[src/rtl/ir_compressor.sv]
// ir_compressor: re-encodes retired RV32 instructions to RVC where an exact
// 16-bit equivalent exists, then packs 16/32-bit parcels little-endian into a
// 32-bit word stream for the trace memory.
// Optional macro IR_COMPRESS_JUMP_EN also compresses jal/beq/bne.
module ir_compressor #(
   parameter int CNT_WIDTH       = 16,
   parameter int ENABLE_COMPRESS = 1
) (
   input  logic                 clk,
   input  logic                 rst_n,
   input  logic                 in_valid,
   output logic                 in_ready,
   input  logic [31:0]          in_instr,
   input  logic                 flush,
   output logic                 out_valid,
   input  logic                 out_ready,
   output logic [31:0]          out_word,
   output logic                 idle,
   output logic [CNT_WIDTH-1:0] cnt_in,
   output logic [CNT_WIDTH-1:0] cnt_comp
);
   localparam logic [6:0] OP_IMM = 7'b0010011;
   localparam logic [6:0] OP_REG = 7'b0110011;
   localparam logic [6:0] LOAD   = 7'b0000011;
   localparam logic [6:0] STORE  = 7'b0100011;
   localparam logic [6:0] JALR   = 7'b1100111;
   localparam logic [6:0] LUI    = 7'b0110111;
   localparam logic [6:0] SYSTEM = 7'b1110011;
`ifdef IR_COMPRESS_JUMP_EN
   localparam logic [6:0] JAL    = 7'b1101111;
   localparam logic [6:0] BRANCH = 7'b1100011;
`endif

   logic               hold_v;
   logic [15:0]        hold;
   logic               accept, fire_flush, is_parcel, is16, comp_ok;
   logic [15:0]        comp16, p16;
   logic [6:0]         opc, f7;
   logic [4:0]         rd, rs1, rs2;
   logic [2:0]         f3;
   logic               rd_p, rs1_p, rs2_p;
   logic signed [11:0] imm_i, imm_s;
   logic signed [19:0] imm_u;
`ifdef IR_COMPRESS_JUMP_EN
   logic signed [20:0] imm_j;
   logic signed [12:0] imm_b;
`endif

   function automatic logic [CNT_WIDTH-1:0] sat_inc(input logic [CNT_WIDTH-1:0] v);
      return (&v) ? v : v + {{(CNT_WIDTH-1){1'b0}}, 1'b1};
   endfunction

   function automatic logic fits6(input logic signed [11:0] v);
      return (v >= -12'sd32) && (v <= 12'sd31);
   endfunction

   assign opc   = in_instr[6:0];
   assign rd    = in_instr[11:7];
   assign f3    = in_instr[14:12];
   assign rs1   = in_instr[19:15];
   assign rs2   = in_instr[24:20];
   assign f7    = in_instr[31:25];
   assign imm_i = in_instr[31:20];
   assign imm_s = {in_instr[31:25], in_instr[11:7]};
   assign imm_u = in_instr[31:12];
   assign rd_p  = (rd[4:3] == 2'b01);
   assign rs1_p = (rs1[4:3] == 2'b01);
   assign rs2_p = (rs2[4:3] == 2'b01);
`ifdef IR_COMPRESS_JUMP_EN
   assign imm_j = {in_instr[31], in_instr[19:12], in_instr[20], in_instr[30:21], 1'b0};
   assign imm_b = {in_instr[31], in_instr[7], in_instr[30:25], in_instr[11:8], 1'b0};
`endif

   assign in_ready   = !out_valid || out_ready;
   assign accept     = in_valid && in_ready;
   assign fire_flush = flush && hold_v && !accept && in_ready;
   assign idle       = !hold_v && !out_valid;
   assign is_parcel  = (in_instr[1:0] != 2'b11);
   assign is16       = is_parcel || (comp_ok && (ENABLE_COMPRESS != 0));
   assign p16        = is_parcel ? in_instr[15:0] : comp16;

   // Find the exact RVC equivalent of the incoming 32-bit instruction, if any.
   always_comb begin
      comp_ok = 1'b0;
      comp16  = 16'h0000;
      case (opc)
         OP_IMM: begin
            if (f3 == 3'b000) begin
               if (rd == rs1 && rd != 5'd0 && fits6(imm_i) && imm_i != 12'sd0) begin
                  comp_ok = 1'b1; comp16 = {3'b000, imm_i[5], rd, imm_i[4:0], 2'b01};
               end else if (rd != 5'd0 && rs1 == 5'd0 && fits6(imm_i)) begin
                  comp_ok = 1'b1; comp16 = {3'b010, imm_i[5], rd, imm_i[4:0], 2'b01};
               end else if (rd == 5'd2 && rs1 == 5'd2 && imm_i[3:0] == 4'd0 &&
                            imm_i >= -12'sd512 && imm_i <= 12'sd496 && imm_i != 12'sd0) begin
                  comp_ok = 1'b1;
                  comp16  = {3'b011, imm_i[9], 5'd2, imm_i[4], imm_i[6], imm_i[8:7], imm_i[5], 2'b01};
               end else if (rd_p && rs1 == 5'd2 && imm_i[1:0] == 2'd0 &&
                            imm_i >= 12'sd4 && imm_i <= 12'sd1020) begin
                  comp_ok = 1'b1;
                  comp16  = {3'b000, imm_i[5:4], imm_i[9:6], imm_i[2], imm_i[3], rd[2:0], 2'b00};
               end
            end else if (f3 == 3'b001 && f7 == 7'd0 && rd == rs1 && rd != 5'd0 && rs2 != 5'd0) begin
               comp_ok = 1'b1; comp16 = {3'b000, 1'b0, rd, rs2, 2'b10};
            end else if (f3 == 3'b101 && rd == rs1 && rd_p && rs2 != 5'd0 &&
                         (f7 == 7'b0000000 || f7 == 7'b0100000)) begin
               comp_ok = 1'b1; comp16 = {3'b100, 1'b0, 1'b0, f7[5], rd[2:0], rs2, 2'b01};
            end else if (f3 == 3'b111 && rd == rs1 && rd_p && fits6(imm_i)) begin
               comp_ok = 1'b1; comp16 = {3'b100, imm_i[5], 2'b10, rd[2:0], imm_i[4:0], 2'b01};
            end
         end
         OP_REG: begin
            if (f3 == 3'b000 && f7 == 7'd0 && rd != 5'd0 && rs2 != 5'd0 && rs1 == 5'd0) begin
               comp_ok = 1'b1; comp16 = {4'b1000, rd, rs2, 2'b10};
            end else if (f3 == 3'b000 && f7 == 7'd0 && rd != 5'd0 && rs2 != 5'd0 && rd == rs1) begin
               comp_ok = 1'b1; comp16 = {4'b1001, rd, rs2, 2'b10};
            end else if (rd == rs1 && rd_p && rs2_p) begin
               if (f3 == 3'b000 && f7 == 7'b0100000) begin
                  comp_ok = 1'b1; comp16 = {6'b100011, rd[2:0], 2'b00, rs2[2:0], 2'b01};
               end else if (f3 == 3'b100 && f7 == 7'd0) begin
                  comp_ok = 1'b1; comp16 = {6'b100011, rd[2:0], 2'b01, rs2[2:0], 2'b01};
               end else if (f3 == 3'b110 && f7 == 7'd0) begin
                  comp_ok = 1'b1; comp16 = {6'b100011, rd[2:0], 2'b10, rs2[2:0], 2'b01};
               end else if (f3 == 3'b111 && f7 == 7'd0) begin
                  comp_ok = 1'b1; comp16 = {6'b100011, rd[2:0], 2'b11, rs2[2:0], 2'b01};
               end
            end
         end
         LOAD: begin
            if (f3 == 3'b010 && imm_i[1:0] == 2'd0 && imm_i >= 12'sd0) begin
               if (rs1 == 5'd2 && rd != 5'd0 && imm_i <= 12'sd252) begin
                  comp_ok = 1'b1; comp16 = {3'b010, imm_i[5], rd, imm_i[4:2], imm_i[7:6], 2'b10};
               end else if (rd_p && rs1_p && imm_i <= 12'sd124) begin
                  comp_ok = 1'b1;
                  comp16  = {3'b010, imm_i[5:3], rs1[2:0], imm_i[2], imm_i[6], rd[2:0], 2'b00};
               end
            end
         end
         STORE: begin
            if (f3 == 3'b010 && imm_s[1:0] == 2'd0 && imm_s >= 12'sd0) begin
               if (rs1 == 5'd2 && imm_s <= 12'sd252) begin
                  comp_ok = 1'b1; comp16 = {3'b110, imm_s[5:2], imm_s[7:6], rs2, 2'b10};
               end else if (rs1_p && rs2_p && imm_s <= 12'sd124) begin
                  comp_ok = 1'b1;
                  comp16  = {3'b110, imm_s[5:3], rs1[2:0], imm_s[2], imm_s[6], rs2[2:0], 2'b00};
               end
            end
         end
         JALR: begin
            if (f3 == 3'b000 && (rd == 5'd0 || rd == 5'd1) && rs1 != 5'd0 && imm_i == 12'sd0) begin
               comp_ok = 1'b1; comp16 = {3'b100, rd[0], rs1, 5'd0, 2'b10};
            end
         end
         LUI: begin
            if (rd != 5'd0 && rd != 5'd2 && imm_u >= -20'sd32 && imm_u <= 20'sd31 && imm_u != 20'sd0) begin
               comp_ok = 1'b1; comp16 = {3'b011, imm_u[5], rd, imm_u[4:0], 2'b01};
            end
         end
         SYSTEM: begin
            if (in_instr == 32'h0010_0073) begin
               comp_ok = 1'b1; comp16 = 16'h9002;
            end
         end
`ifdef IR_COMPRESS_JUMP_EN
         // Offsets are copied verbatim: the trace reader expands them back unchanged.
         JAL: begin
            if ((rd == 5'd0 || rd == 5'd1) && imm_j >= -21'sd2048 && imm_j <= 21'sd2046) begin
               comp_ok = 1'b1;
               comp16  = {(rd[0] ? 3'b001 : 3'b101), imm_j[11], imm_j[4], imm_j[9:8], imm_j[10],
                          imm_j[6], imm_j[7], imm_j[3:1], imm_j[5], 2'b01};
            end
         end
         BRANCH: begin
            if ((f3 == 3'b000 || f3 == 3'b001) && rs2 == 5'd0 && rs1_p &&
                imm_b >= -13'sd256 && imm_b <= 13'sd254) begin
               comp_ok = 1'b1;
               comp16  = {2'b11, f3[0], imm_b[8], imm_b[4:3], rs1[2:0], imm_b[7:6],
                          imm_b[2:1], imm_b[5], 2'b01};
            end
         end
`endif
         default: ;
      endcase
   end

   // Pack parcels into the one-entry output register; an accepted input beats flush.
   always_ff @(posedge clk) begin
      if (!rst_n) begin
         out_valid <= 1'b0;
         out_word  <= 32'h0;
         hold_v    <= 1'b0;
         hold      <= 16'h0;
      end else begin
         if (out_valid && out_ready) out_valid <= 1'b0;
         if (accept) begin
            if (is16) begin
               if (hold_v) begin
                  out_word  <= {p16, hold};
                  out_valid <= 1'b1;
                  hold_v    <= 1'b0;
               end else begin
                  hold   <= p16;
                  hold_v <= 1'b1;
               end
            end else if (hold_v) begin
               out_word  <= {in_instr[15:0], hold};
               hold      <= in_instr[31:16];
               out_valid <= 1'b1;
            end else begin
               out_word  <= in_instr;
               out_valid <= 1'b1;
            end
         end else if (fire_flush) begin
            out_word  <= {16'h0001, hold};
            out_valid <= 1'b1;
            hold_v    <= 1'b0;
         end
      end
   end

   // Saturating statistics on every accepted instruction.
   always_ff @(posedge clk) begin
      if (!rst_n) begin
         cnt_in   <= '0;
         cnt_comp <= '0;
      end else if (accept) begin
         cnt_in <= sat_inc(cnt_in);
         if (is16) cnt_comp <= sat_inc(cnt_comp);
      end
   end
endmodule

[config.mk]
export PLATFORM = asap7
export DESIGN_NAME = ir_compressor
export DESIGN_NICKNAME = d
export VERILOG_FILES = /design/src/rtl/ir_compressor.sv
export SDC_FILE = /design/constraint.sdc
export NUM_CORES = 1
export LEC_CHECK = 0
export BUFFER_PORTS_ARGS = -buffer_cell BUFx2_ASAP7_75t_R
export CAP_MARGIN = 20
export CORE_UTILIZATION = 45
export CORNER = TC
export DETAILED_ROUTE_END_ITERATION = 7
export PLACE_DENSITY = 0.72
export SYNTH_ARGS = -nofsm -noshare
export SYNTH_HDL_FRONTEND = slang
export SYNTH_SLANG_ARGS = --single-unit
[constraint.sdc]
# times in ps, capacitances in fF
create_clock -name clk -period 1180 [get_ports clk]
set_input_delay 59 -clock clk [delete_from_list [all_inputs] [get_ports clk]]
set_output_delay 59 -clock clk [all_outputs]
set_load 5 [all_outputs]
[asap7_excerpts/config.mk]
# Excerpt of asap7/config.mk
# A value set with ?= is a default, which the design's own settings replace.
export DONT_USE_CELLS          = *x1p*_ASAP7* *xp*_ASAP7*
export DONT_USE_CELLS          += SDF* ICG*
export IO_PLACER_H             ?= M4
export IO_PLACER_V             ?= M5
export MIN_ROUTING_LAYER       ?= M2
export MIN_CLK_ROUTING_LAYER   ?= M4
export MAX_ROUTING_LAYER       ?= M7
[asap7_excerpts/tech.lef]
# Excerpt of asap7/lef/asap7_tech_1x_201209.lef
LAYER M2
  TYPE ROUTING ;
  DIRECTION HORIZONTAL ;
  WIDTH 0.018 ;
  PITCH 0.045 0.036 ;
END M2
LAYER M3
  TYPE ROUTING ;
  DIRECTION VERTICAL ;
  PITCH 0.036 ;
  WIDTH 0.018 ;
END M3
LAYER M4
  TYPE ROUTING ;
  DIRECTION HORIZONTAL ;
  PITCH 0.048 ;
  WIDTH 0.024 ;
END M4
LAYER M5
  TYPE ROUTING ;
  DIRECTION VERTICAL ;
  PITCH 0.048 ;
  WIDTH 0.024 ;
END M5
LAYER M6
  TYPE ROUTING ;
  DIRECTION HORIZONTAL ;
  PITCH 0.064 ;
  WIDTH 0.032 ;
END M6
LAYER M7
  TYPE ROUTING ;
  DIRECTION VERTICAL ;
  PITCH 0.064 ;
  WIDTH 0.032 ;
  TYPE ROUTING ;
  DIRECTION VERTICAL ;
END M7
# Excerpt of asap7/lef/asap7sc7p5t_28_R_1x_220121a.lef
SITE asap7sc7p5t
  CLASS CORE ;
  SIZE 0.054 BY 0.270 ;
END asap7sc7p5t
[asap7_excerpts/setRC.tcl]
# Excerpt of asap7/setRC.tcl
# Resistance in kohm and capacitance in fF, per um of wire. Final timing uses extracted values instead.
set_layer_rc -layer M2 -resistance 4.62311E-02 -capacitance 1.84542E-01
set_layer_rc -layer M3 -resistance 3.63251E-02 -capacitance 1.53955E-01
set_layer_rc -layer M4 -resistance 2.03083E-02 -capacitance 1.89434E-01
set_layer_rc -layer M5 -resistance 1.93005E-02 -capacitance 1.71593E-01
set_layer_rc -layer M6 -resistance 1.18619E-02 -capacitance 1.76146E-01
set_layer_rc -layer M7 -resistance 1.25311E-02 -capacitance 1.47030E-01
set_wire_rc -signal -resistance 3.23151E-02 -capacitance 1.73323E-01
set_wire_rc -clock -resistance 5.13971E-02 -capacitance 1.44549E-01
[asap7_excerpts/cells.lib]
/* Parts of the Liberty data used for synthesis and timing (excerpt, values as in the source).
   Cells: for some kinds of gate, the type with the most total area after synthesis of the first
   run. Some cells of the worst setup path after layout of the first run are included. Delay tables
   are given for some arcs of that path. Units and nominal conditions, the same in each file, are
   given once. Other cells, attributes and tables are omitted. */
/* asap7/lib/NLDM/asap7sc7p5t_OA_RVT_TT_nldm_211120.lib.gz */
library (asap7sc7p5t_OA_RVT_TT_nldm_211120) {
  delay_model : table_lookup;
  capacitive_load_unit (1,ff);
  leakage_power_unit : "1pW";
  time_unit : "1ps";
  voltage_unit : "1V";
  nom_temperature : 25;
  nom_voltage : 0.7;
  operating_conditions (PVT_0P7V_25C) {
    process : 1;
    temperature : 25;
    voltage : 0.7;
  }
  lu_table_template (delay_template_7x7_x1) {
    variable_1 : input_net_transition;
    variable_2 : total_output_net_capacitance;
  }
  cell (OA211x2_ASAP7_75t_R) {
    area : 0.11664;
    leakage_power () {
      value : 158.446;
    }
    pin (Y) {
      direction : output;
      function : "(A1 * B * C) + (A2 * B * C)";
      max_capacitance : 92.16;
      timing () {
        related_pin : "A2";
        timing_sense : positive_unate;
        timing_type : combinational;
        cell_fall (delay_template_7x7_x1) {
          index_1 ("5, 10, 20, 40, 80, 160, 320");
          index_2 ("1.44, 2.88, 5.76, 11.52, 23.04, 46.08, 92.16");
          values ( \
            "31.5578, 35.5282, 41.8861, 52.5695, 72.0952, 109.872, 184.95", \
            "32.887, 36.8456, 43.1907, 53.945, 73.4635, 111.245, 186.321", \
            "35.7935, 39.7477, 46.1009, 56.8596, 76.3913, 114.163, 189.254", \
            "42.454, 46.3592, 52.7151, 63.1819, 82.8913, 120.75, 195.743", \
            "53.2941, 57.3994, 63.9327, 74.7721, 94.315, 132.015, 206.982", \
            "68.507, 72.948, 79.8174, 90.9587, 110.754, 148.618, 223.711", \
            "90.3945, 95.163, 102.684, 114.278, 134.36, 172.45, 247.637" \
          );
        }
      }
    }
    pin (A1) {
      direction : input;
      capacitance : 0.488092;
    }
    pin (A2) {
      direction : input;
      capacitance : 0.516908;
    }
    pin (B) {
      direction : input;
      capacitance : 0.393812;
    }
    pin (C) {
      direction : input;
      capacitance : 0.404454;
    }
  }
}
/* asap7/lib/NLDM/asap7sc7p5t_SEQ_RVT_TT_nldm_220123.lib */
library (asap7sc7p5t_SEQ_RVT_TT_nldm_220123) {
  cell (DFFHQNx1_ASAP7_75t_R) {
    area : 0.2916;
    leakage_power () {
      value : 229.737;
    }
    pin (QN) {
      direction : output;
      function : "IQN";
      max_capacitance : 46.08;
    }
    pin (CLK) {
      direction : input;
      capacitance : 0.474736;
    }
    pin (D) {
      direction : input;
      capacitance : 0.558822;
    }
    ff (IQN,IQNN) {
      clocked_on : "CLK";
      next_state : "!D";
    }
  }
}
/* asap7/lib/NLDM/asap7sc7p5t_SIMPLE_RVT_TT_nldm_211120.lib.gz */
library (asap7sc7p5t_SIMPLE_RVT_TT_nldm_211120) {
  lu_table_template (delay_template_7x7_x1) {
    variable_1 : input_net_transition;
    variable_2 : total_output_net_capacitance;
  }
  cell (AND4x2_ASAP7_75t_R) {
    area : 0.11664;
    pin (Y) {
      direction : output;
      function : "(A * B * C * D)";
      max_capacitance : 92.16;
      timing () {
        related_pin : "B";
        timing_sense : positive_unate;
        timing_type : combinational;
        cell_fall (delay_template_7x7_x1) {
          index_1 ("5, 10, 20, 40, 80, 160, 320");
          index_2 ("1.44, 2.88, 5.76, 11.52, 23.04, 46.08, 92.16");
          values ( \
            "17.1248, 20.0704, 25.1868, 34.7692, 53.5888, 91.0625, 165.888", \
            "19.006, 21.947, 27.0711, 36.6636, 55.478, 92.9496, 167.787", \
            "22.6383, 25.5595, 30.6968, 40.2959, 59.1157, 96.5959, 171.426", \
            "28.8172, 31.8527, 37.0401, 46.6504, 65.4635, 102.932, 177.781", \
            "37.1144, 40.4083, 45.772, 55.4649, 74.378, 111.849, 186.666", \
            "48.1882, 51.8535, 57.6282, 67.5619, 86.4482, 123.874, 198.723", \
            "62.3166, 66.5824, 73.0218, 83.3407, 102.318, 139.754, 214.671" \
          );
        }
      }
    }
    pin (A) {
      direction : input;
      capacitance : 0.594102;
    }
    pin (B) {
      direction : input;
      capacitance : 0.551155;
    }
    pin (C) {
      direction : input;
      capacitance : 0.548683;
    }
    pin (D) {
      direction : input;
      capacitance : 0.565816;
    }
  }
  cell (OR3x1_ASAP7_75t_R) {
    area : 0.08748;
    leakage_power () {
      value : 98.7865;
    }
    pin (Y) {
      direction : output;
      function : "(A) + (B) + (C)";
      max_capacitance : 46.08;
    }
    pin (A) {
      direction : input;
      capacitance : 0.591509;
    }
    pin (B) {
      direction : input;
      capacitance : 0.553062;
    }
    pin (C) {
      direction : input;
      capacitance : 0.553348;
    }
  }
}
# Use of the excerpt's cells after synthesis of the first run
# synth_cells_by_type
lib_cell,count,area_um2
DFFHQNx1,82,23.911
OR3x1,65,5.686
OA211x2,46,5.365
AND4x2,1,0.117
other types (34),618,57.329
all cells,812,92.408

# Cell delays on the worst setup path of the routed design of the first run
# Extracted parasitics: loads include the wires, and delays are computed at the effective capacitance, not at the whole load.
# layout_path_start
path_kind,input to register
port_arrival_ps,59.0
# layout_arcs
lib_cell,pins,edges,wire_delay_in_ps,input_transition_ps,load_cap_fF,arc_delay_ps,t_out_ps
BUFx2,A->Y,fall->fall,0.0,0.1,11.57,33.4,92.5
OR4x1,C->Y,fall->fall,1.9,46.9,10.27,80.8,175.1
OR5x1,E->Y,fall->fall,0.5,81.8,0.64,56.1,231.8
OR5x1,E->Y,fall->fall,0.0,15.9,3.55,62.1,293.9
OAI21x1,B->Y,fall->rise,0.2,37.1,5.84,27.9,322.0
NOR2x2,B->Y,rise->fall,0.8,64.6,2.21,21.2,344.0
AND4x2,B->Y,fall->fall,0.2,22.4,26.29,62.6,406.7
NAND2x1,A->Y,fall->rise,3.0,101.0,11.97,90.0,499.7
NAND2x2,B->Y,rise->fall,2.5,126.6,10.62,47.5,549.7
OA211x2,A2->Y,fall->fall,2.4,67.1,0.65,47.6,599.7
# layout_capture
t_arrival_ps,599.7
required_time_ps,1235.9
setup_slack_ps,636.2

==> flow_summary.yaml, run 1 <==
worst_setup_path:
  rrSetupSlack_ps: 693
  critPathBufInv: 1
  required_ps: 1236
  worstPathArrival_ps: 600
  path_cells: "BUFx2 > OR4x1 > OR5x1 > OR5x1 > OAI21x1 > NOR2x2 > AND4x2 > NAND2x1 > NAND2x2 > OA211x2"
  cp-start-kind: "input port"
  path_class: "in -> reg"
  rr_endpoint: "out_word[21]$_SDFFE_PN0P_"
  slowest_delay_ps: 90
  r2r-start: "hold_v$_SDFFE_PN0P_"
  slowest_stage: "NAND2x1"
  critPathCaptureType: "register"
  worstPathMaxFanout: 42
  r2r_cells: 5
  crit_top_cell: "OR5x1"
  cp_top_family: "simple AND/OR/NAND/NOR gates"
global_routing:
  grt_overflow_total: 0
  grt_pass1_vias: 7300
  grt_max_degree: 76
  grt_use_total_pct: 11.4
  grt_pass1_wl_um: 3830
synth:
  async_flop_share_pct: 0
  ys_seq_area_share_pct: 25.9
  syn_nets: 849
  synth_seq_cells: 82
  synth_warnings: 1
  synthCells: 812
  ys_types: 38
  synth_area_um2: 92.4
  ys.flop_type: "DFFHQNx1"
  avgSynthCellArea_um2: 0.114
finish:
  num_antenna_cells: 0
  mostFrequentLayoutCells: "INVx1 (108), BUFx2 (104), DFFHQNx1 (82)"
  layout_commonest_cell: "INVx1"
  drive_gt1_share_pct: 33.2
  area_delta_synth_final_pct: 7.86
  final_nets: 904
timing:
  slew_headroom_pct: 23.5
  tightest_slew_ps: 245
  fmax_ghz: 1.84
  rsz0062_at_grt: "false"
  final_max_slew_viol_count: 0
  setup_violations: 0
  skew_ps: 4.53
  fin_crit_ps: 544
  min_period_over_period_pct: 46.1
  fin_setup_tns_ps: 0
  hold_viol_final: 0
clock_tree:
  clockBufferDepth: 2
  cts-buffers-inserted: 9
  cts_tree: "done"
  postCtsSetupBuffers: 0
  clk_pin_slew_ps: 26
  clock_sinks: 82
  hold_buffers: 0
  clk-insertion-delay-late_ps: 64
  cts-root-buf: "BUFx4"
  h-tree-depth: 3
  cts_resized: 0
worst_hold_path:
  worstHoldStart: "out_ready"
  whs_endpoint: "out_valid$_SDFF_PN0_"
  hold_depth: 3
  hp-class: "in -> reg"
floorplan:
  rows: 52
  die_x_um: 16.3
  dieArea_um2: 267
  core_um2: 200
  dieHeight_um: 16.3
  start_util_pct: 46.2
  num_io_pins: 104
run:
  cap_violations: 0
power:
  leakage_nw: 90.0
  finalPower_uw: 197
  powerDensity_mw_per_mm2: 1980
  max-vdd-ir-drop_uv: 614
routing:
  drtAntennaViolNets: 0
  drt_wl_total_um: 2580
  first_pass_iters: 4
  viasPerCell: 8.54
  num_vias: 8328
  drt_iter0_drc: 284
  drcViolationCount: 0
  wl_per_cell_um: 2.65
place:
  io_buffers: 103
  place_congestion: 0.689
  hpwl_um: 1940
status:
  status: "completed"
[registers in the layout, indices dropped and copies added (netlist names)]
signal and count:
cnt_in 16, out_valid 1, cnt_comp 16, out_word 32, hold_v 1, hold 16
[worst max-delay path by stage]
stage                      start                     to  slack [ps]  cells after the start
floorplan           in_instr[29]  hold[10]$_SDFFE_PN0P_         717                     12
global placement    in_instr[31]  hold[13]$_SDFFE_PN0P_         589                     10
detailed placement  in_instr[31]   hold[7]$_SDFFE_PN0P_         584                     10
CTS                 in_instr[31]  hold[14]$_SDFFE_PN0P_         649                     10
global route        in_instr[31]  hold[12]$_SDFFE_PN0P_         624                     10
finish              in_instr[31]  hold[14]$_SDFFE_PN0P_         636                     10
[worst register-to-register path: cells and delay by family, from the launching register on]
kind,cells,stage delay (ps)
AND/OR/NAND/NOR,2,157
buffers and inverters,1,82
flip-flops,1,112
AO/OA/AOI/OAI,2,127
[where the power goes]
| group | leakage [nW] | internal, mW | switching [mW] |
|---|---|---|---|
| Clock | 1.81 | 0.0197 | 0.0285 |
| Combinational | 70.0 | 0.0235 | 0.0337 |
| Sequential | 18.2 | 0.0893 | 0.00235 |
| Total | 90.0 | 0.132 | 0.0645 |
[routing by layer]
metal / vias to the layer above / GRT usage, % / routed length (um)
M1: 3086 / - / -
M2: 4274 / 25.3 / 826
M3: 832 / 22.2 / 1190
M4: 134 / 2.86 / 394
M5: 2 / 4.91 / 163
M6: 0 / 0.429 / 3
M7: - / 0 / 0
[cell families (layout without fill, tap and decap cells)]
family | after synthesis | count (layout) | share of synthesized area [%]
flops | 82 | 82 | 25.9
buf+inv | 167 | 226 | 10.3
xor+xnor | 13 | 13 | 2.30
compound gates | 218 | 218 | 26.7
simple gates | 332 | 332 | 34.8
[area by class of cell]
class                           count  area, um^2
Inverter                          108        4.72
Multi-Input combinational cell    563        59.0
Clock buffer                       11        1.20
Clock inverter                      4       0.321
Fill cell                        1138         100
Timing Repair Buffer              103        7.51
Tap cell                          104        3.03
Sequential cell                    82        23.9
[Yosys cell counts, types with 5 or more instances]
cell type	n	area [um^2]
INVx1	108	4.72
DFFHQNx1	82	23.9
OR3x1	65	5.69
AO21x1	57	4.99
AND3x1	54	4.72
AND2x2	52	4.55
OA211x2	46	5.37
BUFx2	41	2.99
OA21x2	38	3.88
AND4x1	31	3.16
AO221x1	26	3.79
OR4x1	24	2.45
NAND2x1	22	1.92
NOR2x1	18	1.57
AND5x1	16	1.87
AO32x1	16	1.87
OR2x2	16	1.40
OR5x1	15	1.75
OAI21x1	14	1.63
BUFx3	13	1.14
NOR3x1	10	1.60
XNOR2x2	10	1.60
AOI21x1	5	0.583
[through the flow]
step / utilization (%) / cell area (um^2) / hold WS, ps / cells / worst slack [ps]
2_1_floorplan: - / 92.4 / 58.4 / 812 / 717
5_1_grt: 49.8 / 99.7 / 27.9 / 975 / 624
3_3_place_gp: 49.0 / 98.2 / 61.5 / 960 / 589
6_report: 49.8 / 99.7 / 31.7 / 975 / 636
4_1_cts: 49.8 / 99.7 / 30.1 / 975 / 649
3_5_place_dp: 49.0 / 98.2 / 60.8 / 960 / 584
(Power assumes the default switching activity.)
==> inputs of run 2 (changes only) <==
--- a/config.mk
+++ b/config.mk
@@ -10,7 +10,7 @@
 export CORE_UTILIZATION = 45
 export CORNER = TC
 export DETAILED_ROUTE_END_ITERATION = 7
-export PLACE_DENSITY = 0.72
+export PLACE_DENSITY = 0.74
 export SYNTH_ARGS = -nofsm -noshare
 export SYNTH_HDL_FRONTEND = slang
 export SYNTH_SLANG_ARGS = --single-unit
==> constraint.sdc (replaced) <==
# times in ps, capacitances in fF
create_clock -name clk -period 500 [get_ports clk]
set_input_delay 25 -clock clk [delete_from_list [all_inputs] [get_ports clk]]
set_output_delay 25 -clock clk [all_outputs]
set_load 5 [all_outputs]
==> run 2 against run 1 <==
  * Non-clock buffer count grew 25
  * Global-route usage increased by 0.26 points
  * Largest cell class unchanged
  * Total power grew 140%
  * Sequential share of layout area decreased by 0.55 points
  * Clock power increased by 130%
  * Register-to-register slack got worse by 640 ps
  * Cell count rose by 2.6%
  * Clock skew rose by 0.96 ps
  * Flip-flop and latch count stayed put
  * Final area increased by 2.4%
  * Clock-buffer cell count did not move
==> flow_summary.yaml, run 2 (synthesis gave the netlist of run 1 again) <==
worst_setup_path:
  required_ps: 562
  path_cells: "OR5x1 > OR5x1 > OR4x1 > OR2x2 > OR4x1 > NAND2x1 > OR2x2 > XNOR2x2 > AND2x2"
  path_class: "reg -> reg"
  cp-start-kind: "register"
  rrSetupSlack_ps: 52
  worstPathMaxFanout: 8
  critPathBufInv: 0
  slowest_stage: "DFFHQNx1"
  cp_top_family: "simple AND/OR/NAND/NOR gates"
  worstPathArrival_ps: 510
  slowest_delay_ps: 72
  critPathCaptureType: "register"
global_routing:
  grt_use_total_pct: 11.6
  grt_pass1_wl_um: 3940
  grt_max_degree: 40
  grt_overflow_total: 0
  grt_pass1_vias: 7461
clock_tree:
  cts-root-buf: "BUFx4"
  clk-insertion-delay-late_ps: 66
  cts-buffers-inserted: 9
  clock_sinks: 82
  clockBufferDepth: 2
  cts_tree: "done"
  h-tree-depth: 3
  clk_pin_slew_ps: 25
routing:
  wl_per_cell_um: 2.63
  drtAntennaViolNets: 0
  drt_wl_total_um: 2630
  first_pass_iters: 4
  drt_iter0_drc: 313
  num_vias: 8500
  viasPerCell: 8.50
  drcViolationCount: 0
timing:
  rsz0062_at_grt: "false"
  fmax_ghz: 2.23
  setup_violations: 0
  hold_viol_final: 0
  tightest_slew_ps: 123
  setup_ws_ps: 52.3
  min_period_over_period_pct: 89.5
  final_max_slew_viol_count: 0
  slew_headroom_pct: 61.7
  hold_ws_ps: 7.20
  fin_setup_tns_ps: 0
  fin_crit_ps: 448
  skew_ps: 5.49
power:
  max-vdd-ir-drop_uv: 1540
  powerDensity_mw_per_mm2: 4610
  pwr-share-clk_pct: 24.1
  p_seq_share_pct: 45.8
  combPwrFrac_pct: 30.1
  swShare_pct: 32.6
  p_sw_uw: 153
  internal_power_uw: 316
  leakage_nw: 93.4
place:
  pre_cts_ws_ps: 12.2
  hpwl_um: 2030
  place_congestion: 0.732
  io_buffers: 103
finish:
  fill_cells: 1101
  seqCellArea_um2: 23.9
  top_register: "out_word"
  num_antenna_cells: 0
  mostFrequentLayoutCells: "INVx1 (108), BUFx2 (105), DFFHQNx1 (82)"
  final_nets: 929
  fin_util_pct: 51.0
  multi_input_area_um2: 59.0
  area_delta_synth_final_pct: 10.4
  largest_reg_flops: 32
  drive_gt1_share_pct: 35.0
  layout_commonest_cell: "INVx1"
status:
  status: "completed"
floorplan:
  rows: 52
  die_x_um: 16.3
  start_util_pct: 46.2
  dieHeight_um: 16.3
  num_io_pins: 104
  core_um2: 200
  dieArea_um2: 267
worst_hold_path:
  hp-class: "in -> reg"
run:
  cap_violations: 0
-- run 2: cell count changes in the layout (fill, tap and decap cells not counted) --
cell	before	now
BUFx3	0	21
BUFx6f	0	3
BUFx2	104	105
-- run 2: area by class of cell --
| class | instances | area share [%] |
|---|---|---|
| multi-input combinational | 563 | 57.8 |
| sequential | 82 | 23.4 |
| timing repair buffer | 128 | 9.66 |
| inverter | 108 | 4.63 |
| tap | 104 | 2.97 |
| clock buffer | 11 | 1.17 |
| clock inverter | 4 | 0.314 |
-- run 2: power groups by stage --
stage          Sequential (mW)  Combinational (mW)  Clock, mW
4_1_cts                  0.215               0.140      0.113
2_1_floorplan            0.223               0.113          0
5_1_grt                  0.216               0.147      0.120
6_report                 0.215               0.142      0.113
3_5_place_dp             0.223               0.140          0
3_3_place_gp             0.223               0.140          0
-- run 2: final timing paths --
path / start / endpoint / depth (start not counted)
min reg2reg: out_word[16]$_SDFFE_PN0P_ / out_word[16]$_SDFFE_PN0P_ / 1
min: in_valid / out_word[16]$_SDFFE_PN0P_ / 4
max reg2reg: cnt_comp[1]$_SDFFE_PN0P_ / cnt_comp[0]$_SDFFE_PN0P_ / 9
max: cnt_comp[1]$_SDFFE_PN0P_ / cnt_comp[0]$_SDFFE_PN0P_ / 9
-- run 2: through the flow --
step / std cells / total power [mW] / instance area, um^2
detailed placement: 984 / 0.363 / 100
global placement: 984 / 0.363 / 100
finish: 1000 / 0.470 / 102
CTS: 1000 / 0.469 / 102
global route: 1000 / 0.482 / 102
floorplan: 812 / 0.336 / 92.4
-- run 2: routing by layer --
| layer | routed length (um) | global-route usage, % | share of wire [%] | vias to the layer above |
|---|---|---|---|---|
| M1 | - | - | - | 3135 |
| M2 | 834 | 25.6 | 32 | 4287 |
| M3 | 1230 | 23.2 | 47 | 897 |
| M4 | 417 | 3.85 | 16 | 179 |
| M5 | 150 | 3.95 | 5.7 | 2 |
| M6 | 0 | 0 | 0 | 0 |
| M7 | 0 | 0 | 0 | - |
-- run 2: worst reg2reg max path, stage delays in order, from the launching register on --
cell	delay (ps)
DFFHQNx1	72
OR5x1	59
OR5x1	63
OR4x1	46
OR2x2	28
OR4x1	41
NAND2x1	33
OR2x2	45
XNOR2x2	40
AND2x2	19
-- run 2: timing repair --
action,4_1_cts,5_1_grt
hold buffers,1,0
setup buffers,0,0
gates resized for setup,0,0
endpoints found under the hold margin,1,0
==> inputs of run 3 (changes only) <==
--- a/config.mk
+++ b/config.mk
@@ -7,10 +7,11 @@
 export LEC_CHECK = 0
 export BUFFER_PORTS_ARGS = -buffer_cell BUFx2_ASAP7_75t_R
 export CAP_MARGIN = 20
+export CORE_MARGIN = 0.5
 export CORE_UTILIZATION = 45
 export CORNER = TC
 export DETAILED_ROUTE_END_ITERATION = 7
-export PLACE_DENSITY = 0.74
+export PLACE_DENSITY = 0.72
 export SYNTH_ARGS = -nofsm -noshare
 export SYNTH_HDL_FRONTEND = slang
 export SYNTH_SLANG_ARGS = --single-unit
==> constraint.sdc (replaced) <==
# times in ps, capacitances in fF
create_clock -name clk -period 540 [get_ports clk]
set_input_delay 27 -clock clk [delete_from_list [all_inputs] [get_ports clk]]
set_output_delay 27 -clock clk [all_outputs]
set_load 5 [all_outputs]
==> run 3 against run 2 <==
  * Critical endpoint unchanged
  * Clock-buffer cell count did not move
  * Worst setup slack better by 41 ps
  * Global-route usage rose by 1.3 points
  * Worst hold slack got worse by 0.53 ps
  * Critical path depth unchanged
  * Maximum frequency up 0.16%
  * Cell count decreased by 1.3%
  * Sequential share of layout area grew 0.24 points
  * Routed wire length is 3.7% lower
  * Flip-flop and latch count is the same
==> flow_summary.yaml, run 3 (synthesis gave the netlist of run 1 again) <==
timing:
  setup_violations: 0
  fmax_ghz: 2.24
  slew_headroom_pct: 51.2
  rsz0062_at_grt: "false"
  skew_ps: 4.47
  fin_crit_ps: 447
  final_max_slew_viol_count: 0
  hold_viol_final: 0
  min_period_over_period_pct: 82.8
  tightest_slew_ps: 156
  fin_setup_tns_ps: 0
worst_setup_path:
  path_class: "reg -> reg"
  r2r-start: "cnt_comp[1]$_SDFFE_PN0P_"
  r2r_cells: 9
  slowest_stage: "DFFHQNx1"
  required_ps: 603
  worstPathMaxFanout: 8
  rr_endpoint: "cnt_comp[0]$_SDFFE_PN0P_"
  worstPathArrival_ps: 510
  cp-start-kind: "register"
  rrSetupSlack_ps: 93
  cp_top_family: "simple AND/OR/NAND/NOR gates"
  critPathBufInv: 0
  slowest_delay_ps: 72
  critPathCaptureType: "register"
  path_cells: "OR5x1 > OR5x1 > OR4x1 > OR2x2 > OR4x1 > NAND2x1 > OR2x2 > XNOR2x2 > AND2x2"
power:
  p_seq_share_pct: 44.4
  leakage_nw: 92.0
  swShare_pct: 32.4
  powerDensity_mw_per_mm2: 4440
  pwr-share-clk_pct: 27.0
  internal_power_uw: 303
  max-vdd-ir-drop_uv: 1490
  combPwrFrac_pct: 28.6
  p_sw_uw: 145
run:
  cap_violations: 0
finish:
  layout_commonest_cell: "INVx1"
  drive_gt1_share_pct: 34.1
  largest_reg_flops: 32
  area_delta_synth_final_pct: 9.29
  mostFrequentLayoutCells: "INVx1 (108), BUFx2 (106), DFFHQNx1 (82)"
  top_register: "out_word"
  finalInstanceArea_um2: 101
  num_antenna_cells: 0
  final_nets: 915
worst_hold_path:
  worstHoldStart: "rst_n"
  hold_depth: 3
  hp-class: "in -> reg"
  whs_endpoint: "cnt_in[4]$_SDFFE_PN0P_"
global_routing:
  grt_max_degree: 67
  grt_pass1_vias: 7224
  grt_pass1_wl_um: 3800
  grt_overflow_total: 0
  grt_use_total_pct: 12.9
floorplan:
  die_x_um: 15.3
  dieHeight_um: 15.3
  core_um2: 200
  num_io_pins: 104
  dieArea_um2: 235
  start_util_pct: 46.2
  rows: 52
routing:
  first_pass_iters: 7
  drt_iter0_drc: 336
  drt-m2-wl_um: 831
  drcViolationCount: 0
  drtAntennaViolNets: 0
  num_vias: 8414
  wl_per_cell_um: 2.57
  wl_m3_um: 1200
  viasPerCell: 8.52
  drt_wl_total_um: 2530
  wl_m4_um: 360
clock_tree:
  clk_pin_slew_ps: 27
  clock_sinks: 82
  cts-buffers-inserted: 9
  clockBufferDepth: 2
  clk-insertion-delay-late_ps: 65
  cts_tree: "done"
  cts-root-buf: "BUFx4"
  postCtsSetupBuffers: 0
  h-tree-depth: 3
place:
  io_buffers: 103
  place_congestion: 0.653
  hpwl_um: 1920
  postPlaceCellArea_um2: 99.0
status:
  status: "completed"
-- run 3: metal layers --
metal	global-route usage (%)	part of all wire (%)	up-vias
M3	25.8	47	843
M5	4.57	5.6	0
M2	29.9	33	4309
M6	0	0	0
M4	2.65	14	153
M7	0	0	-
M1	-	-	3109
-- run 3: final cells by class --
class	count	area, um^2
fillers	1114	99.2
multi-input cells	563	59.0
flip-flops and latches	82	23.9
repair buffers	114	8.50
inverters	108	4.72
well taps	104	3.03
clock buffers	11	1.43
clock inverters	5	0.423
-- run 3: repair_timing --
action,4_1_cts,5_1_grt
gates resized for setup,0,0
hold buffers,2,0
endpoints found under the hold margin,5,0
-- run 3: worst max path at each step --
stage | start | to | slack, ps | cells past startpoint
floorplan | cnt_comp[1]$_SDFFE_PN0P_ | cnt_comp[0]$_SDFFE_PN0P_ | 103 | 10
global placement | in_instr[29] | hold[7]$_SDFFE_PN0P_ | 58 | 10
detailed placement | in_instr[29] | hold[10]$_SDFFE_PN0P_ | 54 | 10
CTS | cnt_comp[1]$_SDFFE_PN0P_ | cnt_comp[0]$_SDFFE_PN0P_ | 96 | 9
global route | cnt_comp[1]$_SDFFE_PN0P_ | cnt_comp[0]$_SDFFE_PN0P_ | 80 | 9
finish | cnt_comp[1]$_SDFFE_PN0P_ | cnt_comp[0]$_SDFFE_PN0P_ | 93 | 9
-- run 3: power by group through the flow --
stage                     registers, mW  clock network, mW  logic [mW]
after floorplan                   0.206                  0       0.104
after CTS                         0.199              0.122       0.127
after global placement            0.207                  0       0.127
after detailed placement          0.207                  0       0.127
final                             0.199              0.121       0.128
after global routing              0.200              0.127       0.133
-- run 3: tightest hold or removal path, cell delays in order --
cell,delay (ps)
BUFx2,15
BUFx2,26
AND3x1,20
-- run 3: stage by stage --
step	utilization [%]	std cells	worst slack (ps)	hold WS (ps)	total power, mW
after floorplan	-	812	103	53.0	0.311
after global placement	49.5	969	57.6	61.0	0.333
after detailed placement	49.5	969	53.6	61.4	0.334
after CTS	50.5	987	95.8	4.60	0.448
final	50.5	987	93.1	6.67	0.448
after global routing	50.5	987	79.9	3.68	0.460
